==> src/rtl/alu_serial_seq.sv <==
// alu_serial_seq: digit-serial NOR/XOR/ADD/SUB ALU with valid/ready handshakes and accumulate.
// WIDTH/DIGIT cycles per result, least significant digit first.
module alu_serial_seq #(
  parameter int WIDTH = 64,
  parameter int DIGIT = 8
) (
  input  logic             clk,
  input  logic             rst_n,
  input  logic             in_valid,
  output logic             in_ready,
  input  logic [WIDTH-1:0] a,
  input  logic [WIDTH-1:0] b,
  input  logic             cin,
  input  logic [1:0]       op,
  input  logic             acc_sel,
  output logic             out_valid,
  input  logic             out_ready,
  output logic [WIDTH-1:0] s,
  output logic             cout
);
  localparam int N  = WIDTH / DIGIT;
  localparam int CW = $clog2(N + 1);

  typedef enum logic [1:0] {IDLE, RUN, DONE} state_t;

  state_t           state_q, state_d;
  logic [WIDTH-1:0] a_q, a_d, b_q, b_d, res_q, res_d, s_q, s_d;
  logic [1:0]       op_q, op_d;
  logic             carry_q, carry_d, cout_q, cout_d;
  logic [CW-1:0]    cnt_q, cnt_d;
  logic [DIGIT-1:0] da, db, dig;
  logic [DIGIT:0]   sum;
  logic [WIDTH+DIGIT-1:0] cat;
  logic             accept;

  assign in_ready  = state_q == IDLE || (state_q == DONE && out_ready);
  assign accept    = in_valid && in_ready;
  assign out_valid = state_q == DONE;
  assign s         = s_q;
  assign cout      = cout_q;

  // SUB is a + ~b + 1; the +1 arrives through the carry seeded at accept.
  assign da  = a_q[DIGIT-1:0];
  assign db  = op_q == 2'b11 ? ~b_q[DIGIT-1:0] : b_q[DIGIT-1:0];
  assign sum = {1'b0, da} + {1'b0, db} + {{DIGIT{1'b0}}, carry_q};
  assign dig = op_q[1] ? sum[DIGIT-1:0] : (op_q[0] ? da ^ db : ~(da | db));
  assign cat = {dig, res_q};

  always_comb begin
    state_d = state_q;
    a_d     = a_q;
    b_d     = b_q;
    op_d    = op_q;
    carry_d = carry_q;
    cnt_d   = cnt_q;
    res_d   = res_q;
    s_d     = s_q;
    cout_d  = cout_q;
    if (accept) begin
      a_d     = acc_sel ? s_q : a;
      b_d     = b;
      op_d    = op;
      carry_d = op == 2'b10 ? cin : op == 2'b11;
      cnt_d   = '0;
      state_d = RUN;
    end else if (state_q == DONE && out_ready) begin
      state_d = IDLE;
    end
    if (state_q == RUN) begin
      a_d     = a_q >> DIGIT;
      b_d     = b_q >> DIGIT;
      carry_d = op_q[1] & sum[DIGIT];
      res_d   = cat[WIDTH+DIGIT-1:DIGIT];
      cnt_d   = cnt_q + CW'(1);
      if (cnt_q == CW'(N - 1)) begin
        s_d     = cat[WIDTH+DIGIT-1:DIGIT];
        cout_d  = op_q[1] & sum[DIGIT];
        state_d = DONE;
      end
    end
  end

  always_ff @(posedge clk or negedge rst_n) begin
    if (!rst_n) begin
      state_q <= IDLE;
      a_q     <= '0;
      b_q     <= '0;
      op_q    <= '0;
      carry_q <= 1'b0;
      cnt_q   <= '0;
      res_q   <= '0;
      s_q     <= '0;
      cout_q  <= 1'b0;
    end else begin
      state_q <= state_d;
      a_q     <= a_d;
      b_q     <= b_d;
      op_q    <= op_d;
      carry_q <= carry_d;
      cnt_q   <= cnt_d;
      res_q   <= res_d;
      s_q     <= s_d;
      cout_q  <= cout_d;
    end
  end
endmodule

==> config.mk <==
export PLATFORM = asap7
export DESIGN_NAME = alu_serial_seq
export DESIGN_NICKNAME = d
export VERILOG_FILES = /design/src/rtl/alu_serial_seq.sv
export SDC_FILE = /design/constraint.sdc
export NUM_CORES = 1
export LEC_CHECK = 0
export BUFFER_PORTS_ARGS = -buffer_cell BUFx3_ASAP7_75t_R
export CORE_MARGIN = 0.5
export CORE_UTILIZATION = 47
export CORNER = TC
export DETAILED_ROUTE_END_ITERATION = 7
export PLACE_DENSITY = 0.73
export SLEW_MARGIN = 20
export SYNTH_ARGS = -nofsm -noshare
export SYNTH_HDL_FRONTEND = slang
export SYNTH_SLANG_ARGS = --single-unit
export TNS_END_PERCENT = 5
==> constraint.sdc <==
# times in ps, capacitances in fF
create_clock -name clk -period 610 [get_ports clk]
set_clock_uncertainty 15 [all_clocks]
set_input_delay 122 -clock clk [delete_from_list [all_inputs] [get_ports clk]]
set_output_delay 122 -clock clk [all_outputs]
set_load 2 [all_outputs]
# == Word level (Yosys, flattened, before mapping) ==
# Cells that the tools add are included.
# op_classes
eq_ne,6
bitwise_logic,5
n_mux,17
addsub,3
reduce_logical,6
# op_table
op,count
$mux 64,5
$mux 8,3
$not 8->8,2
$add 8x8->9,1
$add 9x1->9,1
$eq 2x2->1 const B,4
$mux 2,4
$mux 4,2
$or 8x8->8,1
$xor 8x8->8,1
$add 4x1->4 const B,1
$eq 4x3->1 const B,1
$mux 1,3
$eq 2x1->1 const B,1
$logic_and 1x1->1,2
$logic_not 2->1,1
$reduce_and 2->1,1
$reduce_bool 2->1,1
$and 1x1->1,1
$logic_or 1x1->1,1
# word_totals
word_cells,46
reg_bits,266
output_inout_bits,67

# == Longest topological paths before layout ==
# Gate-level depths: netlist of run 1.
# depth
word_depth,7
ltp_mapped,13
depth_no_buf,12

# == Worst setup path before layout of run 1 ==
# Ideal clock, no wire load.
# synth_path
path_type,register -> register
from,register op_q[0]
to,register res_q[62]
setup_time_ps,8.5
stages_incl_launch_ff,14
period_less_slack_ps,477.0
n_path_buf,1
arrival_ps,453.5
slack_ps,133.0
cell_sequence,DFFASRHQNx1 > BUFx6f > NOR2x2 > XNOR2x2 > FAx1 > INVx1 > FAx1 > OR2x2 > AND2x2 > OAI21x1 > OA211x2 > OR4x1 > OR4x1 > OA21x2
# synth_via
elab_chain_len,6
word_cells_on_any_way,9
cone_classes,2 x add/sub; 1 x eq/ne; 3 x mux; 3 x bitwise
# synth_rtl
element,line_no,text
"start, declared",28,"logic [1:0] op_q, op_d;"
"start signal, assigned",98,op_q <= op_d;
branches (longest 5 deep; another with $add 8x8->9),n/a,
$mux 8 *,46,assign dig = op_q[1] ? sum[DIGIT-1:0] : (op_q[0] ? da ^ db : ~(da | db));
"end signal, assigned",101,res_q <= res_d;
"end, declared",27,"logic [WIDTH-1:0] a_q, a_d, b_q, b_d, res_q, res_d, s_q, s_d;"
# Every way passes the cells marked *.
# A chain may end at the register's enable or synchronous reset.

# == Worst setup path after layout of run 1 ==
# layout_path
from,register state_q[1]
to,output out_valid
# layout_via
elab_chain_len,1
# layout_rtl
element,line_no,text
"start, declared",26,"state_t state_q, state_d;"
"start signal, assigned",95,state_q <= state_d;
$eq 2x2->1,38,assign out_valid = state_q == DONE;
"end, declared",16,"output logic out_valid,"
# Every way passes these cells.

==> impl_metrics.toml, run 1 <==
[floorplanning]
dieArea_um2 = 470
start_util = 0.475
ios = 203
rows = 76
fp.dieH_um = 21.7
core_um2 = 423
die_w_um = 21.7

[cells_and_area]
finalNetCount = 1891
fillers = 2196
n_antenna_cell = 0
syn_to_final_growth_pct = 17.5
final_cell_mix = "DFFASRHQNx1 (258), TIEHIx1 (258), BUFx3 (210), NAND2x1 (146), INVx1 (138)"
final_util = 0.558
final_cell_area_um2 = 236
drive_gt1_frac = 0.298

[hold_path]
hp-class = "input pin to async pin"

[placed_design]
placement.cell_area_um2 = 228
detailed_place_hpwl_mm = 3.11
portBuffers = 202
dp_slack_ps = 120
gp_congestion = 0.585

[worst_setup_path]
endpoint_kind = "output pin"
cp_top_family = "flip-flops"
crit_chain = "BUFx6f > NOR2x1 > BUFx3"
crit_buf_inv = 2
critPathArrivalTime_ps = 359
crit_required_ps = 473
slowest_stage = "DFFASRHQNx1"
crit_type = "flop to output pin"
path_max_fanout = 98
cpPeakStageDelay_ps = 78
critPathLaunchType = "flop"

[route]
routed_wl_mm = 4.57
num_vias = 14700
drc = 0
drtIter0Drc = 595
via_per_inst = 7.65
wire_per_inst_um = 2.38
ant_nets = 0
firstDrtPassIters = 4

[timing]
max_freq_ghz = 2.02
tightest_slew_ps = 246
timing_hold_violations_final = 0
fin_crit_sh = 0.812
fin_hold_ws_ps = 14.4
slew_viol_final = 0
finalSetupTns_ps = 0
fin_crit_ps = 496
setup_violations = 0
layout_setup_ws_ps = 114
timing.slew.headroom = 0.232
rsz0062_at_grt = "false"

[grt]
grt_pass1_vias = 13400
grt_start_max_net_pins = 151
track_usage = 0.115
grt_first_pass_wirelength_mm = 7.13
grt-ovfl-total = 0

[clocking]
h-tree-depth = 1
clk_pin_slew_ps = 16
ctsLongestPathBuffers = 3
cts_num_sinks = 258
cts_buffers = 31
cts-root-buf = "BUFx4"
postCtsSetupRepairBufs = 0
cts_tree = "built"
worstSkewPairLatency_ps = 105

[power_and_ir_drop]
ir_drop_v = 0.00424
powerDensity_nw_per_um2 = 11800
leakage_nw = 158

[yosys]
synth_comb_area_leader = "compound AO/OA/AOI/OAI gates"
ys_types = 38
synth_compound_area_frac = 0.255
yosys_warnings = 1
postSynthRegisterBits = 258
yosys.area_share.simple = 0.169
synth-xor-area-share = 0.0128
synthCells = 1359
avgSynthCellArea_um2 = 0.148
netlist_area_um2 = 201
synth-adder-area-share = 0.00203
synth-seq-area-share = 0.486

[job]
drv_cap = 0

[status]
status = "finished, final reports clean"
==> routing by layer <==
metal  up-vias  wire, um  global-route usage
M1        5205         -                   -
M2        8181      1660               0.294
M3        1122      2190               0.223
M4         195       545              0.0254
M5           2       168              0.0285
M6           0         0                   0
M7           -         0                   0
==> worst reg2reg max path, stage by stage (launching register included) <==
cell,delay [ps]
DFFASRHQNx1,71
NOR2x2,31
XNOR2x2,43
FAx1,21
INVx1,23
FAx1,61
OR2x2,39
AND2x2,23
OAI21x1,19
OA211x2,36
OR4x1,38
OR4x1,42
OA21x2,26
==> Yosys cell counts <==
library cell | count | area share
NAND3x1 | 1 | 0.00080
AOI211x1 | 11 | 0.0096
BUFx2 | 114 | 0.041
AO221x1 | 64 | 0.046
OR2x6 | 1 | 0.00087
NAND2x1 | 146 | 0.064
AND2x4 | 1 | 0.00072
AOI221x1 | 2 | 0.0020
BUFx6f | 1 | 0.00072
OR3x1 | 11 | 0.0048
OA211x2 | 84 | 0.049
AO221x2 | 1 | 0.00080
OR2x2 | 4 | 0.0017
AND5x1 | 1 | 0.00058
BUFx12f | 1 | 0.0013
AO21x1 | 79 | 0.034
OA21x2 | 79 | 0.040
NOR2x1 | 21 | 0.0091
FAx1 | 2 | 0.0020
OR4x1 | 4 | 0.0020
BUFx3 | 1 | 0.00043
INVx1 | 140 | 0.030
NOR3x1 | 3 | 0.0024
AOI21x1 | 108 | 0.063
AND4x1 | 5 | 0.0025
AOI22x1 | 2 | 0.0014
OAI21x1 | 8 | 0.0046
AO211x2 | 1 | 0.0012
DFFASRHQNx1 | 258 | 0.49
OR5x1 | 3 | 0.0017
AO22x1 | 2 | 0.0013
TIEHIx1 | 1 | 0.00022
AND2x2 | 66 | 0.029
AO32x1 | 4 | 0.0023
XNOR2x2 | 9 | 0.0072
XOR2x2 | 7 | 0.0056
AND3x1 | 112 | 0.049
NOR2x2 | 1 | 0.00072
==> sequential cells by signal, indices dropped and copies added (netlist names) <==
register,count
cout,1
a_q,64
s,64
state_q,2
cnt_q,4
op_q,2
carry_q,1
b_q,64
res_q,56
==> through the flow <==
stage                     std cells  power (mW)
after detailed placement       1869        2.40
after global routing           1923        2.89
final                          1923        2.80
after global placement         1869        2.38
after floorplan                1616        2.16
after CTS                      1920        2.79
==> cell type report <==
class / count / area, um^2 / area share
clock buffer: 49 / 7.29 / 0.0309
sequential: 258 / 97.8 / 0.414
multi-input combinational: 843 / 88.3 / 0.374
timing repair buffer: 221 / 20.6 / 0.0871
clock inverter: 2 / 0.394 / 0.00167
tap: 152 / 4.43 / 0.0188
tie: 258 / 11.3 / 0.0478
inverter: 140 / 6.15 / 0.0260
==> power breakdown <==
| group | switching (mW) | total (mW) | leakage [nW] | internal, mW |
|---|---|---|---|---|
| logic | 0.729 | 1.38 | 103 | 0.654 |
| registers | 0.185 | 1.01 | 45.5 | 0.829 |
| clock network | 0.176 | 0.399 | 9.82 | 0.223 |
==> worst paths after layout <==
kind / from / end / slack (ps) / cells past startpoint
setup / recovery: state_q[1]$_DFF_PN0_ / out_valid / 114 / 3
hold / removal: rst_n / s[23]$_DFFE_PN0P_ / 14 / 2
setup reg to reg: op_q[0]$_DFFE_PN0P_ / s[62]$_DFFE_PN0P_ / 115 / 12
hold reg to reg: b_q[15]$_DFFE_PN0P_ / b_q[7]$_DFFE_PN0P_ / 35 / 1
max in group asynchronous: rst_n / res_q[60]$_DFFE_PN0P_ / 341 / 5
min in group clk: b[63] / b_q[63]$_DFFE_PN0P_ / 25 / 2
==> kinds of logic (layout without fill, tap and decap cells) <==
logic type / count (synthesis) / in the layout
flops: 258 / 258
xor+xnor: 16 / 16
simple gates: 380 / 380
buf+inv: 257 / 412
compound gates: 445 / 445
fa+ha+maj: 2 / 2
other cells: 1 / 258
==> timing repair <==
| action | 4_1_cts | 5_1_grt |
|---|---|---|
| hold endpoints to repair | 0 | 20 |
| hold buffers | 0 | 1 |
| resized for setup | 0 | 0 |
No activity file was read; power rests on OpenSTA's default activity.
==> inputs of run 2 (changes only) <==
- clock period: 610 -> 500 ps (I/O delays scaled with it)
==> impl_metrics.toml, run 2 (same netlist as run 1, synthesis figures left out) <==
[cells_and_area]
n_antenna_cell = 0
final_cell_mix = "DFFASRHQNx1 (258), TIEHIx1 (258), BUFx3 (215), NAND2x1 (146), INVx1 (138)"
finalNetCount = 1905
fillers = 2225
syn_to_final_growth_pct = 17.4
drive_gt1_frac = 0.302
final_cells = 1932
final_cell_area_um2 = 236

[status]
status = "finished, final reports clean"

[route]
routed_wl_mm = 4.59
drc = 0
ant_nets = 0
via_per_inst = 7.71
drtIter0Drc = 518
wire_per_inst_um = 2.38
firstDrtPassIters = 5
num_vias = 14900

[worst_setup_path]
crit_top_cell = "BUFx3"
crit_required_ps = 385
crit_type = "flop to output pin"
endpoint_kind = "output pin"
critPathLaunchType = "flop"
cpPeakStageDelay_ps = 80
path_max_fanout = 59
slowest_stage = "DFFASRHQNx1"
crit_chain = "BUFx3 > NOR2x1 > BUFx3"
crit_buf_inv = 2
critPathArrivalTime_ps = 348
cp_top_family = "buffers and inverters"

[power_and_ir_drop]
p_total_mw = 3.38
ir_drop_v = 0.00559
powerDensity_nw_per_um2 = 14300
leakage_nw = 158

[grt]
grt-ovfl-total = 0
grt_first_pass_wirelength_mm = 7.16
grt_start_max_net_pins = 110
grt_pass1_vias = 13400
track_usage = 0.116

[placed_design]
placement.cell_area_um2 = 228
gp_congestion = 0.581
dp_cells = 1876
detailed_place_hpwl_mm = 3.17
portBuffers = 202

[clocking]
worstSkewPairLatency_ps = 107
cts_num_sinks = 258
clk_pin_slew_ps = 15
ctsLongestPathBuffers = 3
cts-root-buf = "BUFx4"
cts_buffers = 31
h-tree-depth = 1
cts_tree = "built"

[floorplanning]
start_util = 0.475
dieArea_um2 = 470
core_um2 = 423
fp.dieH_um = 21.7
ios = 203
die_w_um = 21.7
rows = 76

[timing]
finalSetupTns_ps = 0
rsz0062_at_grt = "false"
slew_viol_final = 0
fin_crit_ps = 463
max_freq_ghz = 2.16
timing_hold_violations_final = 0
timing.slew.headroom = 0.319
fin_crit_sh = 0.925
tightest_slew_ps = 218
setup_violations = 0

[job]
drv_cap = 0

[hold_path]
hp-class = "input pin to flop"
run 2: cell type report:
cell class              instances  area [um^2]  share of cell area
repair buffers                235         21.5              0.0910
tie cells                     258         11.3              0.0478
flip-flops and latches        258         97.8               0.414
clock buffers                  44         6.49              0.0275
clock inverters                 2        0.204            0.000864
well taps                     152         4.43              0.0188
inverters                     140         6.15              0.0260
multi-input cells             843         88.3               0.374
run 2: worst reg2reg max path: stages (launching register included):
cell and delay (ps):
DFFASRHQNx1 70, NOR2x2 17, XNOR2x2 39, FAx1 21, INVx1 23, FAx1 42, BUFx3 33, OR3x1 24
OAI21x1 23, OA211x2 36, OR4x1 37, OR4x1 42, OA21x2 26
run 2: report_power, final:
| group | total [mW] | internal, mW | switching, mW |
|---|---|---|---|
| logic | 1.69 | 0.799 | 0.892 |
| clock network | 0.453 | 0.243 | 0.210 |
| registers | 1.24 | 1.01 | 0.225 |
| total | 3.38 | 2.05 | 1.33 |
run 2: through the flow:
stage          hold slack, ps  worst slack [ps]  utilization
3_3_place_gp             40.5              56.4        0.540
2_1_floorplan            40.1              23.0            -
4_1_cts                  2.82              40.6        0.556
3_5_place_dp             41.3              51.7        0.540
6_report                 9.29              37.5        0.558
5_1_grt                 0.338              23.2        0.558
run 2: per-layer routing:
layer  up-vias  part of all wire  track usage  wire, um
M1        5228                 -            -         -
M2        8361              0.36        0.291      1660
M3        1106              0.49        0.228      2270
M4         206              0.11       0.0247       510
M5           0             0.035       0.0279       160
M6           0                 0            0         0
M7           -                 0            0         0
run 2: final timing paths:
kind	startpoint	to	slack, ps	depth (start not counted)
hold / removal	b[58]	b_q[58]$_DFFE_PN0P_	9	2
max in group asynchronous	rst_n	s[52]$_DFFE_PN0P_	291	5
setup / recovery	state_q[1]$_DFF_PN0_	out_valid	37	3
setup reg to reg	op_q[1]$_DFFE_PN0P_	s[62]$_DFFE_PN0P_	44	12
hold reg to reg	b_q[24]$_DFFE_PN0P_	b_q[16]$_DFFE_PN0P_	37	1
min in group asynchronous	rst_n	s[23]$_DFFE_PN0P_	12	3
run 2: what timing repair did:
action	4_1_cts	5_1_grt
endpoints found under the hold margin	29	33
setup buffers	0	0
hold buffers	3	6
gates resized for setup	0	0
==> inputs of run 3 (changes only) <==
- RECOVER_POWER: default -> 50
==> impl_metrics.toml, run 3 (same netlist as run 1, synthesis figures left out) <==
[grt]
grt_first_pass_wirelength_mm = 7.16
grt_pass1_vias = 13400
grt_start_max_net_pins = 110
track_usage = 0.116
grt-ovfl-total = 0

[cells_and_area]
syn_to_final_growth_pct = 17.0
final_cells = 1932
fillers = 2230
n_antenna_cell = 0
finalNetCount = 1905
drive_gt1_frac = 0.302
final_cell_mix = "DFFASRHQNx1 (258), TIEHIx1 (258), BUFx3 (214), NAND2x1 (146), INVx1 (138)"

[placed_design]
gp_congestion = 0.581
detailed_place_hpwl_mm = 3.17
dp_slack_ps = 51.7
dp_cells = 1876
portBuffers = 202

[floorplanning]
core_um2 = 423
die_w_um = 21.7
rows = 76
start_util = 0.475
fp.dieH_um = 21.7
ios = 203
dieArea_um2 = 470

[power_and_ir_drop]
leakage_nw = 156
ir_drop_v = 0.00562
powerDensity_nw_per_um2 = 14400
p_total_mw = 3.38

[timing]
layout_setup_ws_ps = 36.4
timing_hold_violations_final = 0
rsz0062_at_grt = "false"
max_freq_ghz = 2.16
setup_violations = 0
fin_hold_ws_ps = 9.15
finalSetupTns_ps = 0
fin_crit_sh = 0.927
tightest_slew_ps = 317
fin_crit_ps = 464
slew_viol_final = 0
timing.slew.headroom = 0.00908

[worst_setup_path]
path_max_fanout = 59
endpoint_kind = "output pin"
crit_buf_inv = 2
critPathLaunchType = "flop"
crit_required_ps = 385
cpPeakStageDelay_ps = 81
rr_startpoint = "op_q[0]$_DFFE_PN0P_"
crit_start = "state_q[1]$_DFF_PN0_"
r2r_slack_ps = 44
crit_top_cell = "BUFx3"
slowest_stage = "DFFASRHQNx1"
critPathArrivalTime_ps = 349
crit_chain = "BUFx3 > NOR2x1 > BUFx3"
cp_top_family = "buffers and inverters"
crit_type = "flop to output pin"

[clocking]
postCtsSetupRepairBufs = 0
cts_tree = "built"
clk_pin_slew_ps = 16
worstSkewPairLatency_ps = 108
cts-root-buf = "BUFx4"
ctsLongestPathBuffers = 3
cts_num_sinks = 258
cts_buffers = 31
h-tree-depth = 1

[route]
routed_wl_mm = 4.60
drtIter0Drc = 489
wire_per_inst_um = 2.38
num_vias = 14900
via_per_inst = 7.71
drc = 0
ant_nets = 0
firstDrtPassIters = 4

[job]
drv_cap = 0

[hold_path]
min-delay-start = "b[58]"
hp-class = "input pin to flop"

[status]
status = "finished, final reports clean"
==> run 3: worst register-to-register path: stages (launching register included) <==
cell         delay, ps
DFFASRHQNx1         70
NOR2x2              17
XNOR2x2             39
FAx1                21
INVx1               23
FAx1                42
BUFx3               33
OR3x1               24
OAI21x1             23
OA211x2             37
OR4x1               37
OR4x1               42
OA21x2              26
==> run 3: repair_timing <==
action                                 4_1_cts  5_1_grt
resized for setup                            0        0
endpoints found under the hold margin       29       33
setup endpoints to repair                    0        0
hold buffers                                 3        6
==> run 3: worst paths after layout <==
kind | to | depth (start not counted)
max in group asynchronous | a_q[52]$_DFFE_PN0P_ | 5
min | b_q[58]$_DFFE_PN0P_ | 2
min reg2reg | b_q[16]$_DFFE_PN0P_ | 1
max | out_valid | 3
max reg2reg | s[62]$_DFFE_PN0P_ | 12
min in group asynchronous | s[22]$_DFFE_PN0P_ | 3
==> run 3: where the power goes <==
part,internal (mW),total (mW),switching [mW]
sequential,1.01,1.24,0.225
clock,0.243,0.454,0.211
combinational,0.801,1.69,0.892
total,2.06,3.38,1.33
==> run 3: per-layer routing <==
metal,global-route usage,wire length [um]
M7,0,0
M6,0,0
M5,0.0279,160
M4,0.0247,521
M3,0.228,2270
M2,0.291,1650
==> run 3: metrics by stage <==
step	util	instance area (um^2)
after global routing	0.556	235
final	0.556	235
after global placement	0.540	228
after floorplan	-	212
after detailed placement	0.540	228
after CTS	0.556	235
==> run 3: layout make-up <==
class | count | area [um^2] | share of cell area
sequential | 258 | 97.8 | 0.416
tie | 258 | 11.3 | 0.0480
tap | 152 | 4.43 | 0.0188
clock buffer | 44 | 6.49 | 0.0276
clock inverter | 2 | 0.204 | 0.000867
inverter | 140 | 6.15 | 0.0261
multi-input combinational | 843 | 88.3 | 0.375
timing repair buffer | 235 | 20.6 | 0.0876
